`src/rtl/dlx_reg_monitor.sv`:
```
// dlx_reg_monitor: register-file observation unit for the DLX core.
// Shows the low OUT_W bits of one architectural register on regs_o, with
// the shown register picked by a fixed selector, a slow round-robin scan, or a
// watch target. In watch mode it also flags writeback hits on the target.
// All outputs are registered.
//
// Build option: define MON_STICKY_HIT_EN to make hit_o sticky. It then stays
// set until the unit leaves WATCH. Without the macro, hit_o is a one-cycle
// pulse per hit. hit_count_o behaves the same in both builds.
module dlx_reg_monitor #(
    parameter int DATA_W   = 32,
    parameter int NUM_REGS = 32,
    parameter int SEL_W    = 5,
    parameter int OUT_W    = 7,
    parameter int SCAN_DIV = 4
) (
    input  logic                         clock_i,
    input  logic                         reset_i,
    input  logic [NUM_REGS*DATA_W-1:0]   regs_flat_i,
    input  logic                         reg_write_en_i,
    input  logic [SEL_W-1:0]             reg_add_i,
    input  logic [1:0]                   mode_i,
    input  logic [SEL_W-1:0]             sel_i,
    input  logic                         freeze_i,
    output logic [OUT_W-1:0]             regs_o,
    output logic [SEL_W-1:0]             chan_o,
    output logic                         valid_o,
    output logic                         hit_o,
    output logic [15:0]                  hit_count_o
);

    // Every selector code gets a tap. Codes at or beyond NUM_REGS read as
    // zero, which keeps the mux total and avoids indexing past the bus.
    localparam int NUM_CH = 2 ** SEL_W;

    // The divider is at least one bit wide, so SCAN_DIV=1 still builds.
    // In that case the scan advances every cycle.
    localparam int               DIV_W      = (SCAN_DIV > 1) ? $clog2(SCAN_DIV) : 1;
    localparam logic [DIV_W-1:0] DIV_LAST   = DIV_W'(SCAN_DIV - 1);
    localparam logic [SEL_W-1:0] LAST_CHAN  = SEL_W'(NUM_REGS - 1);
    localparam logic [SEL_W:0]   NUM_REGS_X = (SEL_W + 1)'(NUM_REGS);

    localparam logic [15:0]      COUNT_MAX  = 16'hFFFF;

    typedef enum logic [1:0] {
        ST_FIXED  = 2'd0,
        ST_SCAN   = 2'd1,
        ST_WATCH  = 2'd2,
        ST_FROZEN = 2'd3
    } state_t;

    state_t               state_q, state_d;
    logic [SEL_W-1:0]     chan_q, chan_d;
    logic [DIV_W-1:0]     div_q, div_d;
    logic [OUT_W-1:0]     regs_q, regs_d;
    logic                 valid_q, valid_d;
    logic                 hit_q, hit_d;
    logic [15:0]          hit_count_q, hit_count_d;

    logic [OUT_W-1:0]     reg_tap [NUM_CH];
    logic                 sel_in_range;
    logic [SEL_W-1:0]     sel_chan;
    logic                 watch_hit;

    // Low OUT_W bits of every visible register, padded to the full selector range
    generate
        for (genvar gi = 0; gi < NUM_CH; gi++) begin : g_tap
            if (gi < NUM_REGS) begin : g_live
                assign reg_tap[gi] = regs_flat_i[gi*DATA_W +: OUT_W];
            end else begin : g_pad
                assign reg_tap[gi] = '0;
            end
        end
    endgenerate

    // Clamp an out-of-range selector to r0
    always_comb begin
        sel_in_range = ({1'b0, sel_i} < NUM_REGS_X);
        sel_chan     = sel_in_range ? sel_i : '0;
    end

    // Next state: freeze overrides everything, otherwise decode mode_i (11 acts as FIXED)
    always_comb begin
        state_d = ST_FIXED;
        if (freeze_i) begin
            state_d = ST_FROZEN;
        end else begin
            case (mode_i)
                2'b01:   state_d = ST_SCAN;
                2'b10:   state_d = ST_WATCH;
                default: state_d = ST_FIXED;
            endcase
        end
    end

    // Channel choice, scan divider and sampled register value for the coming edge
    always_comb begin
        chan_d = chan_q;
        div_d  = div_q;
        regs_d = regs_q;
        case (state_d)
            ST_FIXED, ST_WATCH: begin
                chan_d = sel_chan;
                regs_d = reg_tap[sel_chan];
            end
            ST_SCAN: begin
                // A fresh scan from FIXED/WATCH restarts the divider on the
                // current channel. Coming back from FROZEN keeps the divider
                // so the scan resumes where it was held.
                if (state_q == ST_FIXED || state_q == ST_WATCH) begin
                    div_d = '0;
                end else if (div_q == DIV_LAST) begin
                    div_d  = '0;
                    chan_d = (chan_q == LAST_CHAN) ? '0 : chan_q + 1'b1;
                end else begin
                    div_d = div_q + 1'b1;
                end
                regs_d = reg_tap[chan_d];
            end
            default: begin
                // FROZEN: display, channel and divider all hold
            end
        endcase
    end

    // Watch-hit detection, hit flag and saturating hit counter
    always_comb begin
        // Freezing in the same cycle as a write suppresses the hit, because
        // state_d is then FROZEN rather than WATCH.
        watch_hit   = (state_d == ST_WATCH) && reg_write_en_i &&
                      (reg_add_i == sel_i) && (reg_add_i != '0);
        hit_count_d = hit_count_q;
        if (watch_hit && hit_count_q != COUNT_MAX) begin
            hit_count_d = hit_count_q + 16'd1;
        end
`ifdef MON_STICKY_HIT_EN
        hit_d = (state_d == ST_WATCH) && (hit_q || watch_hit);
`else
        hit_d = watch_hit;
`endif
        valid_d = 1'b1;
    end

    // State and output registers, cleared asynchronously by reset
    always_ff @(posedge clock_i or negedge reset_i) begin
        if (!reset_i) begin
            state_q     <= ST_FIXED;
            chan_q      <= '0;
            div_q       <= '0;
            regs_q      <= '0;
            valid_q     <= 1'b0;
            hit_q       <= 1'b0;
            hit_count_q <= '0;
        end else begin
            state_q     <= state_d;
            chan_q      <= chan_d;
            div_q       <= div_d;
            regs_q      <= regs_d;
            valid_q     <= valid_d;
            hit_q       <= hit_d;
            hit_count_q <= hit_count_d;
        end
    end

    assign regs_o      = regs_q;
    assign chan_o      = chan_q;
    assign valid_o     = valid_q;
    assign hit_o       = hit_q;
    assign hit_count_o = hit_count_q;

endmodule
```
`config.mk`:
```
export PLATFORM = asap7
export DESIGN_NAME = dlx_reg_monitor
export DESIGN_NICKNAME = d
export VERILOG_FILES = /design/src/rtl/dlx_reg_monitor.sv
export SDC_FILE = /design/constraint.sdc
export NUM_CORES = 1
export LEC_CHECK = 0
export ABC_AREA = 1
export BUFFER_PORTS_ARGS = -buffer_cell BUFx2_ASAP7_75t_R
export CELL_PAD_IN_SITES_DETAIL_PLACEMENT = 1
export CELL_PAD_IN_SITES_GLOBAL_PLACEMENT = 2
export CORE_AREA = 1 1 35.9 36.1
export CORNER = TC
export DETAILED_ROUTE_END_ITERATION = 8
export DIE_AREA = 0 0 36.9 37.1
export GPL_TIMING_DRIVEN = 0
export HOLD_SLACK_MARGIN = 3.0
export PLACE_DENSITY_LB_ADDON = 0.1
export SETUP_SLACK_MARGIN = 5.0
export SLEW_MARGIN = 25
export SYNTH_ARGS = -nofsm -noshare
export SYNTH_HDL_FRONTEND = slang
export SYNTH_SLANG_ARGS = --single-unit
export TNS_END_PERCENT = 1
```
`constraint.sdc`:
```
# times in ps, capacitances in fF
create_clock -name clock_i -period 510 [get_ports clock_i]
set_clock_uncertainty 5 [all_clocks]
set_input_delay 153 -clock clock_i [delete_from_list [all_inputs] [get_ports clock_i]]
set_output_delay 153 -clock clock_i [all_outputs]
set_load 2 [all_outputs]
```
`asap7_excerpts/config.mk`:
```
# Some lines of asap7/config.mk
# The design's config.mk overrides what is set with ?=.
export DONT_USE_CELLS          = *x1p*_ASAP7* *xp*_ASAP7*
export DONT_USE_CELLS          += SDF* ICG*
export PLACE_DENSITY ?= 0.60
export MIN_ROUTING_LAYER       ?= M2
export MIN_CLK_ROUTING_LAYER   ?= M4
export MAX_ROUTING_LAYER       ?= M7
```
`asap7_excerpts/tech.lef`:
```
# Some lines of asap7/lef/asap7_tech_1x_201209.lef
LAYER M2
  TYPE ROUTING ;
  DIRECTION HORIZONTAL ;
  WIDTH 0.018 ;
  PITCH 0.045 0.036 ;
END M2
LAYER M3
  TYPE ROUTING ;
  DIRECTION VERTICAL ;
  PITCH 0.036 ;
  WIDTH 0.018 ;
END M3
LAYER M4
  TYPE ROUTING ;
  DIRECTION HORIZONTAL ;
  PITCH 0.048 ;
  WIDTH 0.024 ;
END M4
LAYER M5
  TYPE ROUTING ;
  DIRECTION VERTICAL ;
  PITCH 0.048 ;
  WIDTH 0.024 ;
END M5
LAYER M6
  TYPE ROUTING ;
  DIRECTION HORIZONTAL ;
  PITCH 0.064 ;
  WIDTH 0.032 ;
END M6
LAYER M7
  TYPE ROUTING ;
  DIRECTION VERTICAL ;
  PITCH 0.064 ;
  WIDTH 0.032 ;
  TYPE ROUTING ;
  DIRECTION VERTICAL ;
END M7
# Some lines of asap7/lef/asap7sc7p5t_28_R_1x_220121a.lef
SITE asap7sc7p5t
  CLASS CORE ;
  SIZE 0.054 BY 0.270 ;
END asap7sc7p5t
```
`asap7_excerpts/setRC.tcl`:
```
# Some lines of asap7/setRC.tcl
# kohm/um and fF/um, for estimates until the routed wires are extracted.
set_layer_rc -layer M2 -resistance 4.62311E-02 -capacitance 1.84542E-01
set_layer_rc -layer M3 -resistance 3.63251E-02 -capacitance 1.53955E-01
set_layer_rc -layer M4 -resistance 2.03083E-02 -capacitance 1.89434E-01
set_layer_rc -layer M5 -resistance 1.93005E-02 -capacitance 1.71593E-01
set_layer_rc -layer M6 -resistance 1.18619E-02 -capacitance 1.76146E-01
set_layer_rc -layer M7 -resistance 1.25311E-02 -capacitance 1.47030E-01
set_wire_rc -signal -resistance 3.23151E-02 -capacitance 1.73323E-01
set_wire_rc -clock -resistance 5.13971E-02 -capacitance 1.44549E-01
```
`asap7_excerpts/cells.lib`:
```
/* An excerpt, not the whole library; the values are those that the flow read. It holds, for a
   selection of cell families, the type with the most total area after synthesis of the first run.
   Some cells of the worst setup path after synthesis of the first run are included. Delay tables
   are given for some arcs of that path, cut to the rows and columns near its slews and loads. The
   other tables are samples, cut to their first index points. All files have the units and
   conditions of the first. Everything else is left out. */
/* asap7/lib/NLDM/asap7sc7p5t_AO_RVT_TT_nldm_211120.lib.gz */
library (asap7sc7p5t_AO_RVT_TT_nldm_211120) {
  delay_model : table_lookup;
  capacitive_load_unit (1,ff);
  leakage_power_unit : "1pW";
  time_unit : "1ps";
  voltage_unit : "1V";
  input_threshold_pct_fall : 50;
  input_threshold_pct_rise : 50;
  nom_temperature : 25;
  nom_voltage : 0.7;
  output_threshold_pct_fall : 50;
  output_threshold_pct_rise : 50;
  slew_lower_threshold_pct_fall : 10;
  slew_lower_threshold_pct_rise : 10;
  slew_upper_threshold_pct_fall : 90;
  slew_upper_threshold_pct_rise : 90;
  operating_conditions (PVT_0P7V_25C) {
    process : 1;
    temperature : 25;
    voltage : 0.7;
  }
  lu_table_template (delay_template_7x7_x1) {
    variable_1 : input_net_transition;
    variable_2 : total_output_net_capacitance;
  }
  cell (AOI21x1_ASAP7_75t_R) {
    area : 0.11664;
    leakage_power () {
      value : 126.959;
    }
    pin (Y) {
      direction : output;
      function : "(!A1 * !B) + (!A2 * !B)";
      max_capacitance : 23.04;
      timing () {
        related_pin : "A2";
        timing_sense : negative_unate;
        timing_type : combinational;
        cell_rise (delay_template_7x7_x1) {
          index_1 ("10, 20");
          index_2 ("0.36, 0.72, 1.44");
          values ( \
            "10.205, 11.6247, 14.4887", \
            "12.4691, 14.1163, 17.1697" \
          );
        }
      }
    }
    pin (A1) {
      direction : input;
      capacitance : 1.11252;
    }
    pin (A2) {
      direction : input;
      capacitance : 0.963289;
    }
    pin (B) {
      direction : input;
      capacitance : 1.13437;
    }
  }
}
/* asap7/lib/NLDM/asap7sc7p5t_INVBUF_RVT_TT_nldm_220122.lib.gz */
library (asap7sc7p5t_INVBUF_RVT_TT_nldm_211120) {
  lu_table_template (delay_template_7x7_x1) {
    variable_1 : input_net_transition;
    variable_2 : total_output_net_capacitance;
  }
  cell (BUFx3_ASAP7_75t_R) {
    area : 0.08748;
    pin (Y) {
      direction : output;
      function : "A";
      max_capacitance : 92.16;
      timing () {
        related_pin : "A";
        timing_sense : positive_unate;
        timing_type : combinational;
        cell_rise (delay_template_7x7_x1) {
          index_1 ("10, 20");
          index_2 ("1.44, 2.88, 5.76");
          values ( \
            "17.108, 19.5031, 23.7218", \
            "20.3993, 22.7706, 26.961" \
          );
        }
      }
    }
    pin (A) {
      direction : input;
      capacitance : 0.62959;
    }
  }
}
/* asap7/lib/NLDM/asap7sc7p5t_OA_RVT_TT_nldm_211120.lib.gz */
library (asap7sc7p5t_OA_RVT_TT_nldm_211120) {
  lu_table_template (delay_template_7x7_x1) {
    variable_1 : input_net_transition;
    variable_2 : total_output_net_capacitance;
  }
  power_lut_template (power_template_7x7_x1) {
    variable_1 : input_transition_time;
    variable_2 : total_output_net_capacitance;
  }
  cell (OAI21x1_ASAP7_75t_R) {
    area : 0.11664;
    leakage_power () {
      value : 140.085;
    }
    pin (Y) {
      direction : output;
      function : "(!A1 * !A2) + (!B)";
      max_capacitance : 46.08;
      timing () {
        related_pin : "A2";
        timing_sense : negative_unate;
        timing_type : combinational;
        cell_fall (delay_template_7x7_x1) {
          index_1 ("20, 40, 80");
          index_2 ("0.72, 1.44");
          values ( \
            "11.1191, 13.4981", \
            "14.0621, 16.9359", \
            "17.9028, 21.7487" \
          );
        }
      }
      internal_power () {
        related_pin : "B";
        when : "(!A1 * A2)";
        rise_power (power_template_7x7_x1) {
          index_1 ("5, 10, 20");
          index_2 ("0.72, 1.44");
          values ( \
            "0.340016, 0.343668", \
            "0.330112, 0.336726", \
            "0.325808, 0.327741" \
          );
        }
      }
    }
    pin (A1) {
      direction : input;
      capacitance : 1.1124;
    }
    pin (A2) {
      direction : input;
      capacitance : 0.952497;
    }
    pin (B) {
      direction : input;
      capacitance : 1.25069;
    }
  }
}
/* asap7/lib/NLDM/asap7sc7p5t_SEQ_RVT_TT_nldm_220123.lib */
library (asap7sc7p5t_SEQ_RVT_TT_nldm_220123) {
  cell (DFFASRHQNx1_ASAP7_75t_R) {
    area : 0.37908;
    leakage_power () {
      value : 288.555;
    }
    pin (QN) {
      direction : output;
      function : "IQN";
      max_capacitance : 46.08;
    }
    pin (CLK) {
      direction : input;
      capacitance : 0.462899;
    }
    pin (D) {
      direction : input;
      capacitance : 0.561679;
    }
    pin (RESETN) {
      direction : input;
      capacitance : 0.73979;
    }
    pin (SETN) {
      direction : input;
      capacitance : 1.07945;
    }
    ff (IQN,IQNN) {
      clear : "!SETN";
      clocked_on : "CLK";
      next_state : "!D";
      preset : "!RESETN";
    }
  }
}
/* asap7/lib/NLDM/asap7sc7p5t_SIMPLE_RVT_TT_nldm_211120.lib.gz */
library (asap7sc7p5t_SIMPLE_RVT_TT_nldm_211120) {
  lu_table_template (delay_template_7x7_x1) {
    variable_1 : input_net_transition;
    variable_2 : total_output_net_capacitance;
  }
  cell (NAND2x1_ASAP7_75t_R) {
    area : 0.08748;
    leakage_power () {
      value : 91.2355;
    }
    pin (Y) {
      direction : output;
      function : "(!A) + (!B)";
      max_capacitance : 46.08;
    }
    pin (A) {
      direction : input;
      capacitance : 0.990183;
    }
    pin (B) {
      direction : input;
      capacitance : 0.990331;
    }
  }
  cell (NAND3x1_ASAP7_75t_R) {
    area : 0.16038;
    pin (Y) {
      direction : output;
      function : "(!A) + (!B) + (!C)";
      max_capacitance : 46.08;
      timing () {
        related_pin : "C";
        timing_sense : negative_unate;
        timing_type : combinational;
        cell_rise (delay_template_7x7_x1) {
          index_1 ("20, 40, 80");
          index_2 ("0.72, 1.44");
          values ( \
            "19.6811, 22.6392", \
            "26.6235, 30.1082", \
            "36.7988, 41.532" \
          );
        }
      }
    }
    pin (A) {
      direction : input;
      capacitance : 1.29358;
    }
    pin (B) {
      direction : input;
      capacitance : 1.26033;
    }
    pin (C) {
      direction : input;
      capacitance : 1.208;
    }
  }
  cell (NOR3x1_ASAP7_75t_R) {
    area : 0.16038;
    pin (Y) {
      direction : output;
      function : "(!A * !B * !C)";
      max_capacitance : 46.08;
      timing () {
        related_pin : "B";
        timing_sense : negative_unate;
        timing_type : combinational;
        cell_fall (delay_template_7x7_x1) {
          index_1 ("10, 20, 40");
          index_2 ("0.72, 1.44");
          values ( \
            "12.1447, 14.6416", \
            "15.4353, 18.0565", \
            "20.5131, 23.8804" \
          );
        }
      }
    }
    pin (A) {
      direction : input;
      capacitance : 1.31584;
    }
    pin (B) {
      direction : input;
      capacitance : 1.27821;
    }
    pin (C) {
      direction : input;
      capacitance : 1.2352;
    }
  }
}
```
# The excerpt's cells in the synthesized netlist of the first run
[synth_cell_usage] lib_cell="OAI21x1" n=164 total_area_um2=19.129
[synth_cell_usage] lib_cell="AOI21x1" n=147 total_area_um2=17.146
[synth_cell_usage] lib_cell="NAND2x1" n=178 total_area_um2=15.571
[synth_cell_usage] lib_cell="DFFASRHQNx1" n=33 total_area_um2=12.510
[synth_cell_usage] lib_cell="BUFx3" n=19 total_area_um2=1.662
[synth_cell_usage] lib_cell="NAND3x1" n=7 total_area_um2=1.123
[synth_cell_usage] lib_cell="NOR3x1" n=7 total_area_um2=1.123
[synth_cell_usage] lib_cell="types not in the excerpt (28)" n=558 total_area_um2=52.211
[synth_cell_usage] lib_cell="total" n=1113 total_area_um2=120.475

# Worst setup path after synthesis of the first run, arc by arc
# No wires, ideal clock.
[synth_launch] path_type="input to register" port_arrival_ps=153.0
[synth_arcs] lib_cell="BUFx2" arc="A->Y" edges="fall->fall" input_slew_ps=0.0 fanout=7 load_fF=4.40 cell_delay_ps=22.6
[synth_arcs] lib_cell="INVx2" arc="A->Y" edges="fall->rise" input_slew_ps=19.2 fanout=5 load_fF=3.21 cell_delay_ps=15.2
[synth_arcs] lib_cell="BUFx3" arc="A->Y" edges="rise->rise" input_slew_ps=18.3 fanout=10 load_fF=5.45 cell_delay_ps=25.9
[synth_arcs] lib_cell="BUFx2" arc="A->Y" edges="rise->rise" input_slew_ps=20.2 fanout=10 load_fF=8.34 cell_delay_ps=36.7
[synth_arcs] lib_cell="OAI21x1" arc="A2->Y" edges="rise->fall" input_slew_ps=40.1 fanout=1 load_fF=0.57 cell_delay_ps=13.5
[synth_arcs] lib_cell="AO21x1" arc="B->Y" edges="fall->fall" input_slew_ps=15.9 fanout=1 load_fF=0.55 cell_delay_ps=22.8
[synth_arcs] lib_cell="AO21x1" arc="A1->Y" edges="fall->fall" input_slew_ps=9.0 fanout=1 load_fF=0.57 cell_delay_ps=20.2
[synth_arcs] lib_cell="AO21x1" arc="A2->Y" edges="fall->fall" input_slew_ps=9.3 fanout=1 load_fF=0.96 cell_delay_ps=21.2
[synth_arcs] lib_cell="AOI21x1" arc="A2->Y" edges="fall->rise" input_slew_ps=12.3 fanout=1 load_fF=1.23 cell_delay_ps=14.3
[synth_arcs] lib_cell="NOR3x1" arc="B->Y" edges="rise->fall" input_slew_ps=27.0 fanout=1 load_fF=1.15 cell_delay_ps=18.9
[synth_arcs] lib_cell="NAND3x1" arc="C->Y" edges="fall->rise" input_slew_ps=20.3 fanout=1 load_fF=0.56 cell_delay_ps=19.1
[synth_path_end] t_arrival_ps=383.5 required_time_ps=476.9 path_slack_ps=93.4

==> impl_metrics.py, run 1 <==
metrics = {
    "floorplanning": {
        "initial_core_util_pct": 9.931,
        "dieArea_mm2": 0.001369,
        "die_h_um": 37.10,
        "row_count": 129,
        "ios": 1070,
        "fp.dieW_um": 36.90,
        "core_area_mm2": 0.001213,
    },
    "timing": {
        "rsz0062_at_grt": "no",
        "period_share_pct": 84.76,
        "drv_slew": 0,
        "worst_slew_pin_slew_ps": 191.8,
        "max_freq_ghz": 2.313,
        "fin_setup_tns_ps": 0,
        "finalSetupViolCount": 0,
        "maxSlewHeadroom_pct": 40.07,
        "finalHoldViolCount": 0,
        "hold_slack_ps": 64.49,
        "setup_ws_ps": 77.75,
        "fin_crit_ps": 432.3,
    },
    "layout": {
        "fill_cells": 5458,
        "syn_to_final_growth_pct": 26.31,
        "fin_util_pct": 12.54,
        "n_antenna_cell": 0,
        "nets": 2460,
        "drive_gt1_share_pct": 42.51,
    },
    "drt": {
        "drt_iter0_markers": 141,
        "wl_um": 8489,
        "avgRoutedWirePerCell_um": 4.868,
        "viasPerCell": 7.178,
        "vias": 12519,
        "drtAntennaViolNets": 0,
        "first_pass_iters": 4,
        "drc_errors": 0,
    },
    "power_and_ir_drop": {
        "p_leak_nw": 110.9,
        "peakVddDrop_uv": 1333,
        "total_power_mw": 0.7243,
        "power_density_mw_per_mm2": 4760,
    },
    "logic_synthesis": {
        "synth_area_leaders": "OAI21x1, OA21x2, AOI21x1",
        "synthFlopType": "DFFASRHQNx1",
        "avgSynthCellArea_um2": 0.1082,
        "async_flop_share_pct": 100.0,
        "yosysUniqueCellTypes": 35,
        "yosys.area.top_type": "OAI21x1",
        "yosys-top-cells-count": "NAND2x1, OA21x2, OAI21x1, AOI21x1, INVx1",
        "synth_most_common_cell": "NAND2x1",
        "yosysWarnings": 1,
        "syn_area_um2": 120.5,
        "synth-seq-area-share_pct": 10.38,
        "synthCells": 1113,
        "synth_seq_cells": 33,
        "netlist.area_leader.share_pct": 15.88,
    },
    "critical_path": {
        "critPathMaxFanout": 10,
        "critical_path_class": "primary input to flop",
        "required_ps": 537,
        "start_kind": "primary input",
        "timing.rr.start": "div_q[1]",
        "crit_arrival_ps": 459,
        "startpoint": "sel_i[3]",
        "endpoint_kind": "flop",
    },
    "placement": {
        "port_buffers": 267,
        "routabilityCongestion": 0.5680,
        "hpwl_um": 7006,
        "pre_cts_ws_ps": 6.489,
    },
    "clock_network": {
        "cts_sinks": 33,
        "cts_tree": "built",
        "clockRootBuffer": "BUFx8",
        "htreeDepth": 2,
        "postCtsHoldBufs": 0,
        "clk_pin_slew_ps": 17,
        "clk_latency_ps": 52,
        "post-cts-setup-buffer-count": 0,
        "cts_buffers": 5,
        "post_cts_resized": 0,
        "clockBufferDepth": 2,
    },
    "outcome": {
        "outcome": "finished, final reports clean",
    },
    "grt": {
        "grtUsageTotal_pct": 7.271,
        "grt_pass1_vias": 11471,
        "grt_pass1_wl_um": 10840,
        "grt_max_degree": 34,
        "grt_overflow": 0,
    },
    "hold_path": {
        "hold_class": "flop to flop",
        "hp-start": "div_q[1]",
    },
    "run": {
        "timing.max_cap.violations": 0,
    },
}
[worst max-delay path: stages]
cell and delay (ps):
BUFx2 30, INVx1 78, BUFx2 73, OAI21x1 36, AOI21x1 28, NOR3x1 20, NAND3x1 20
[logic make-up (layout without fill, tap and decap cells)]
| kind of cell | after synthesis | after routing | share of synthesized area, % |
|---|---|---|---|
| DFF | 33 | 33 | 10.38 |
| xor gates and xnor gates | 23 | 23 | 3.062 |
| AOI/OAI and AO/OA | 569 | 569 | 53.25 |
| other | 1 | 34 | 0.03631 |
| buffers and inverters | 188 | 463 | 10.12 |
| and+or+nand+nor | 299 | 299 | 23.15 |
[registers in the layout (all words and copies together), names as in the netlist]
register     flops
hit_count_o     16
chan_o           5
valid_o          1
state_q          1
regs_o           7
hit_o            1
div_q            2
[cells in the final DEF, fill, tap and decap left out, types with 2 or more instances in the layout]
cell,Yosys,final
AND2x2,19,19
AND3x1,7,7
AND4x1,7,7
AO21x1,51,51
AO221x1,5,5
AOI211x1,26,26
AOI21x1,147,147
AOI22x1,3,3
BUFx10,0,2
BUFx2,65,332
BUFx3,19,19
BUFx4f,6,6
BUFx6f,6,6
BUFx8,0,5
DFFASRHQNx1,33,33
INVx1,83,83
INVx2,6,6
INVx3,2,2
INVx4,1,2
NAND2x1,178,178
NAND3x1,7,7
NOR2x1,63,63
NOR2x2,3,3
NOR3x1,7,7
OA211x2,3,3
OA21x2,170,170
OAI21x1,164,164
OR2x2,2,2
TIEHIx1,1,34
XNOR2x2,3,3
XOR2x2,20,20
[metrics by stage]
stage	std cells	cell area, µm²
global placement	1736	150.8
finish	1744	152.2
global route	1744	152.2
detailed placement	1736	150.8
CTS	1744	152.2
floorplan	1146	121.9
[path summary, 6_finish.rpt]
kind | endpoint | cells after the start | slack [ps]
setup / recovery | regs_o[5] | 7 | 78
hold / removal | div_q[1] | 1 | 64
setup reg to reg | regs_o[3] | 10 | 104
hold reg to reg | div_q[1] | 1 | 64
max in group asynchronous | hit_count_o[4] | 1 | 332
min in group asynchronous | valid_o | 1 | 125
[routing by layer]
layer  GRT usage, %  wire length, µm  vias to the layer above  part of all wire (%)
M4            3.019              712                      107                   8.4
M7                0                0                        -                     0
M3            14.09             3860                      661                    45
M5           0.5129               96                        2                   1.1
M1                -                -                     4382                     -
M6                0                0                        2                     0
M2            17.71             3819                     7365                    45
[where the power goes]
part | switching, mW | internal (mW)
clock network | 0.0355 | 0.0507
registers | 0.00821 | 0.0619
logic | 0.379 | 0.189
total | 0.423 | 0.302
[final cells by class]
cell class | count | area, µm² | area share (%)
Multi-Input combinational cell | 891 | 95.73 | 62.91
Timing Repair Buffer | 267 | 19.46 | 12.79
Sequential cell | 33 | 12.51 | 8.221
Tap cell | 323 | 9.419 | 6.190
Buffer | 96 | 7.975 | 5.241
Inverter | 92 | 4.214 | 2.769
Tie cell | 34 | 1.487 | 0.9773
Clock buffer | 7 | 1.283 | 0.8432
Clock inverter | 1 | 0.08748 | 0.05749
No activity file was read; power rests on OpenSTA's default activity.
==> inputs of run 2 (changes only) <==
- clock period: 510 -> 386 ps (I/O delays scaled with it)
==> run 2 against run 1 <==
Against the previous run:
- clock power increased by 32%
- power increased by 38%
- global-route usage about the same
- largest cell class unchanged
- sequential power increased by 30%
- die area unchanged
- critical path depth increased by 3
- sequential share of layout area decreased by 0.17 points
- first-iteration DRC count decreased by 11%
- non-clock buffer count increased by 11
- utilization increased by 0.26 points
- via count increased by 0.22%
==> impl_metrics.py, run 2 (same netlist as run 1, synthesis figures left out) <==
metrics = {
    "critical_path": {
        "critPathMaxFanout": 10,
        "cp_num_buf_inv": 3,
        "timing.rr.start": "div_q[1]",
        "endpoint_kind": "flop",
        "rr_endpoint": "regs_o[0]",
        "reg2regPathDepth": 11,
        "required_ps": 414,
        "crit_arrival_ps": 399,
        "startpoint": "sel_i[0]",
        "critical_path_class": "primary input to flop",
        "slowest_delay_ps": 44,
        "start_kind": "primary input",
        "r2r_setup_slack_ps": 16,
        "cp_slowest_cell": "BUFx2",
        "path_depth": 10,
        "cp_top_family": "buffers and inverters",
        "path_cells": "BUFx2, BUFx3, BUFx2, OA21x2, OAI21x1, AO21x1, AO21x1, AOI21x1, NOR3x1, NAND3x1",
        "critPathCapture": "regs_o[5]",
    },
    "timing": {
        "finalSetupViolCount": 0,
        "worst_slew_pin_slew_ps": 193.0,
        "fin_setup_tns_ps": 0,
        "period_share_pct": 96.29,
        "max_freq_ghz": 2.691,
        "rsz0062_at_grt": "yes",
        "finalHoldViolCount": 0,
        "hold_slack_ps": 66.78,
        "maxSlewHeadroom_pct": 39.68,
        "fin_crit_ps": 371.7,
        "drv_slew": 0,
    },
    "clock_network": {
        "clk_latency_ps": 52,
        "htreeDepth": 2,
        "clk_pin_slew_ps": 15,
        "cts_buffers": 5,
        "clockBufferDepth": 2,
        "cts_sinks": 33,
        "cts_tree": "built",
        "clockRootBuffer": "BUFx8",
    },
    "layout": {
        "syn_to_final_growth_pct": 28.92,
        "nets": 2472,
        "most-common-layout-cells": "BUFx2, NAND2x1, OA21x2",
        "final_cells": 1756,
        "drive_gt1_share_pct": 43.27,
        "fin_util_pct": 12.80,
        "mostFrequentLayoutCell": "BUFx2",
        "n_antenna_cell": 0,
        "largest_reg_flops": 16,
    },
    "drt": {
        "vias": 12547,
        "first_pass_iters": 4,
        "drc_errors": 0,
        "avgRoutedWirePerCell_um": 4.862,
        "viasPerCell": 7.145,
        "drt_iter0_markers": 126,
        "drtAntennaViolNets": 0,
        "wl_um": 8538,
    },
    "floorplanning": {
        "initial_core_util_pct": 9.931,
        "dieArea_mm2": 0.001369,
        "row_count": 129,
        "fp.dieW_um": 36.90,
        "ios": 1070,
        "die_h_um": 37.10,
        "core_area_mm2": 0.001213,
    },
    "grt": {
        "grt_max_degree": 34,
        "grt_overflow": 0,
        "grt_pass1_vias": 11506,
        "grt_pass1_wl_um": 10890,
        "grtUsageTotal_pct": 7.308,
    },
    "power_and_ir_drop": {
        "peakVddDrop_uv": 1615,
        "p_comb_share_pct": 79.5,
        "total_power_mw": 1.002,
        "seq_power_share_pct": 9.1,
        "p_leak_nw": 116.0,
        "clkPwrFrac_pct": 11.4,
        "internal_power_mw": 0.4323,
        "power_density_mw_per_mm2": 6452,
        "swShare_pct": 56.85,
        "p_switching_mw": 0.5697,
    },
    "run": {
        "timing.max_cap.violations": 0,
    },
    "placement": {
        "port_buffers": 267,
        "hpwl_um": 7006,
        "routabilityCongestion": 0.5680,
        "dp.cells": 1736,
    },
    "outcome": {
        "outcome": "finished, final reports clean",
    },
    "hold_path": {
        "hold_class": "flop to flop",
    },
}
==> run 2: cell types whose count changed in the layout (fill, tap and decap cells not counted), moves of 2 or more <==
| cell | delta |
|---|---|
| BUFx3 | +9 |
| BUFx2 | -20 |
| BUFx12f | +4 |
| NOR2x2 | +2 |
| BUFx4f | +6 |
| NOR2x1 | -2 |
| BUFx6f | +12 |
| INVx1 | -2 |
==> run 2: worst min-delay path: stages, from the launching register on <==
cell         delay, ps
DFFASRHQNx1         57
AND2x2              22
AOI21x1              7
==> run 2: power by group through the flow <==
stage	clock network [mW]	registers, mW	logic, mW
floorplan	0	0.0924	0.530
global placement	0	0.0945	0.768
detailed placement	0	0.0942	0.769
CTS	0.119	0.0911	0.786
global route	0.123	0.0919	0.844
finish	0.114	0.0912	0.797
==> run 2: through the flow <==
stage,setup WS (ps),cell area [µm²]
floorplan,6.573,121.9
global placement,-78.90,150.8
detailed placement,-80.31,150.8
CTS,3.197,153.3
global route,2.451,155.3
finish,14.33,155.3
==> run 2: cell type report <==
cell class / instances / area, µm²
Timing Repair Buffer: 278 / 20.66
Buffer: 96 / 9.608
Clock buffer: 7 / 1.283
Clock inverter: 1 / 0.08748
Tie cell: 34 / 1.487
Fill cell: 5485 / 1058
Inverter: 92 / 4.272
Sequential cell: 33 / 12.51
Multi-Input combinational cell: 892 / 95.99
Tap cell: 323 / 9.419
==> run 2: worst min-delay path by stage <==
stage | from | end | slack (ps) | cells past startpoint
floorplan | div_q[1] | div_q[1] | 62 | 1
global placement | div_q[1] | div_q[1] | 65 | 1
detailed placement | div_q[1] | div_q[1] | 65 | 1
CTS | regs_o[6] | regs_o[6] | 69 | 2
global route | regs_o[6] | regs_o[6] | 70 | 2
finish | regs_o[6] | regs_o[6] | 67 | 2
==> run 2: routing by layer <==
layer  GRT usage (%)  vias to the layer above  routed length [µm]
M7                 0                        -                   0
M6                 0                        2                   0
M5            0.5129                        2                  96
M4             2.963                      105                 686
M3             14.23                      628                3908
M2             17.80                     7403                3846
M1                 -                     4407                   -
==> run 2: timing repair <==
action                                  CTS  global route
pin swaps                                 4            14
gates resized for setup                  22            41
setup buffers                             6             5
cloned                                    1             0
endpoints found under the hold margin     0             0
endpoints found under the setup margin    7             7
hold buffers                              0             0
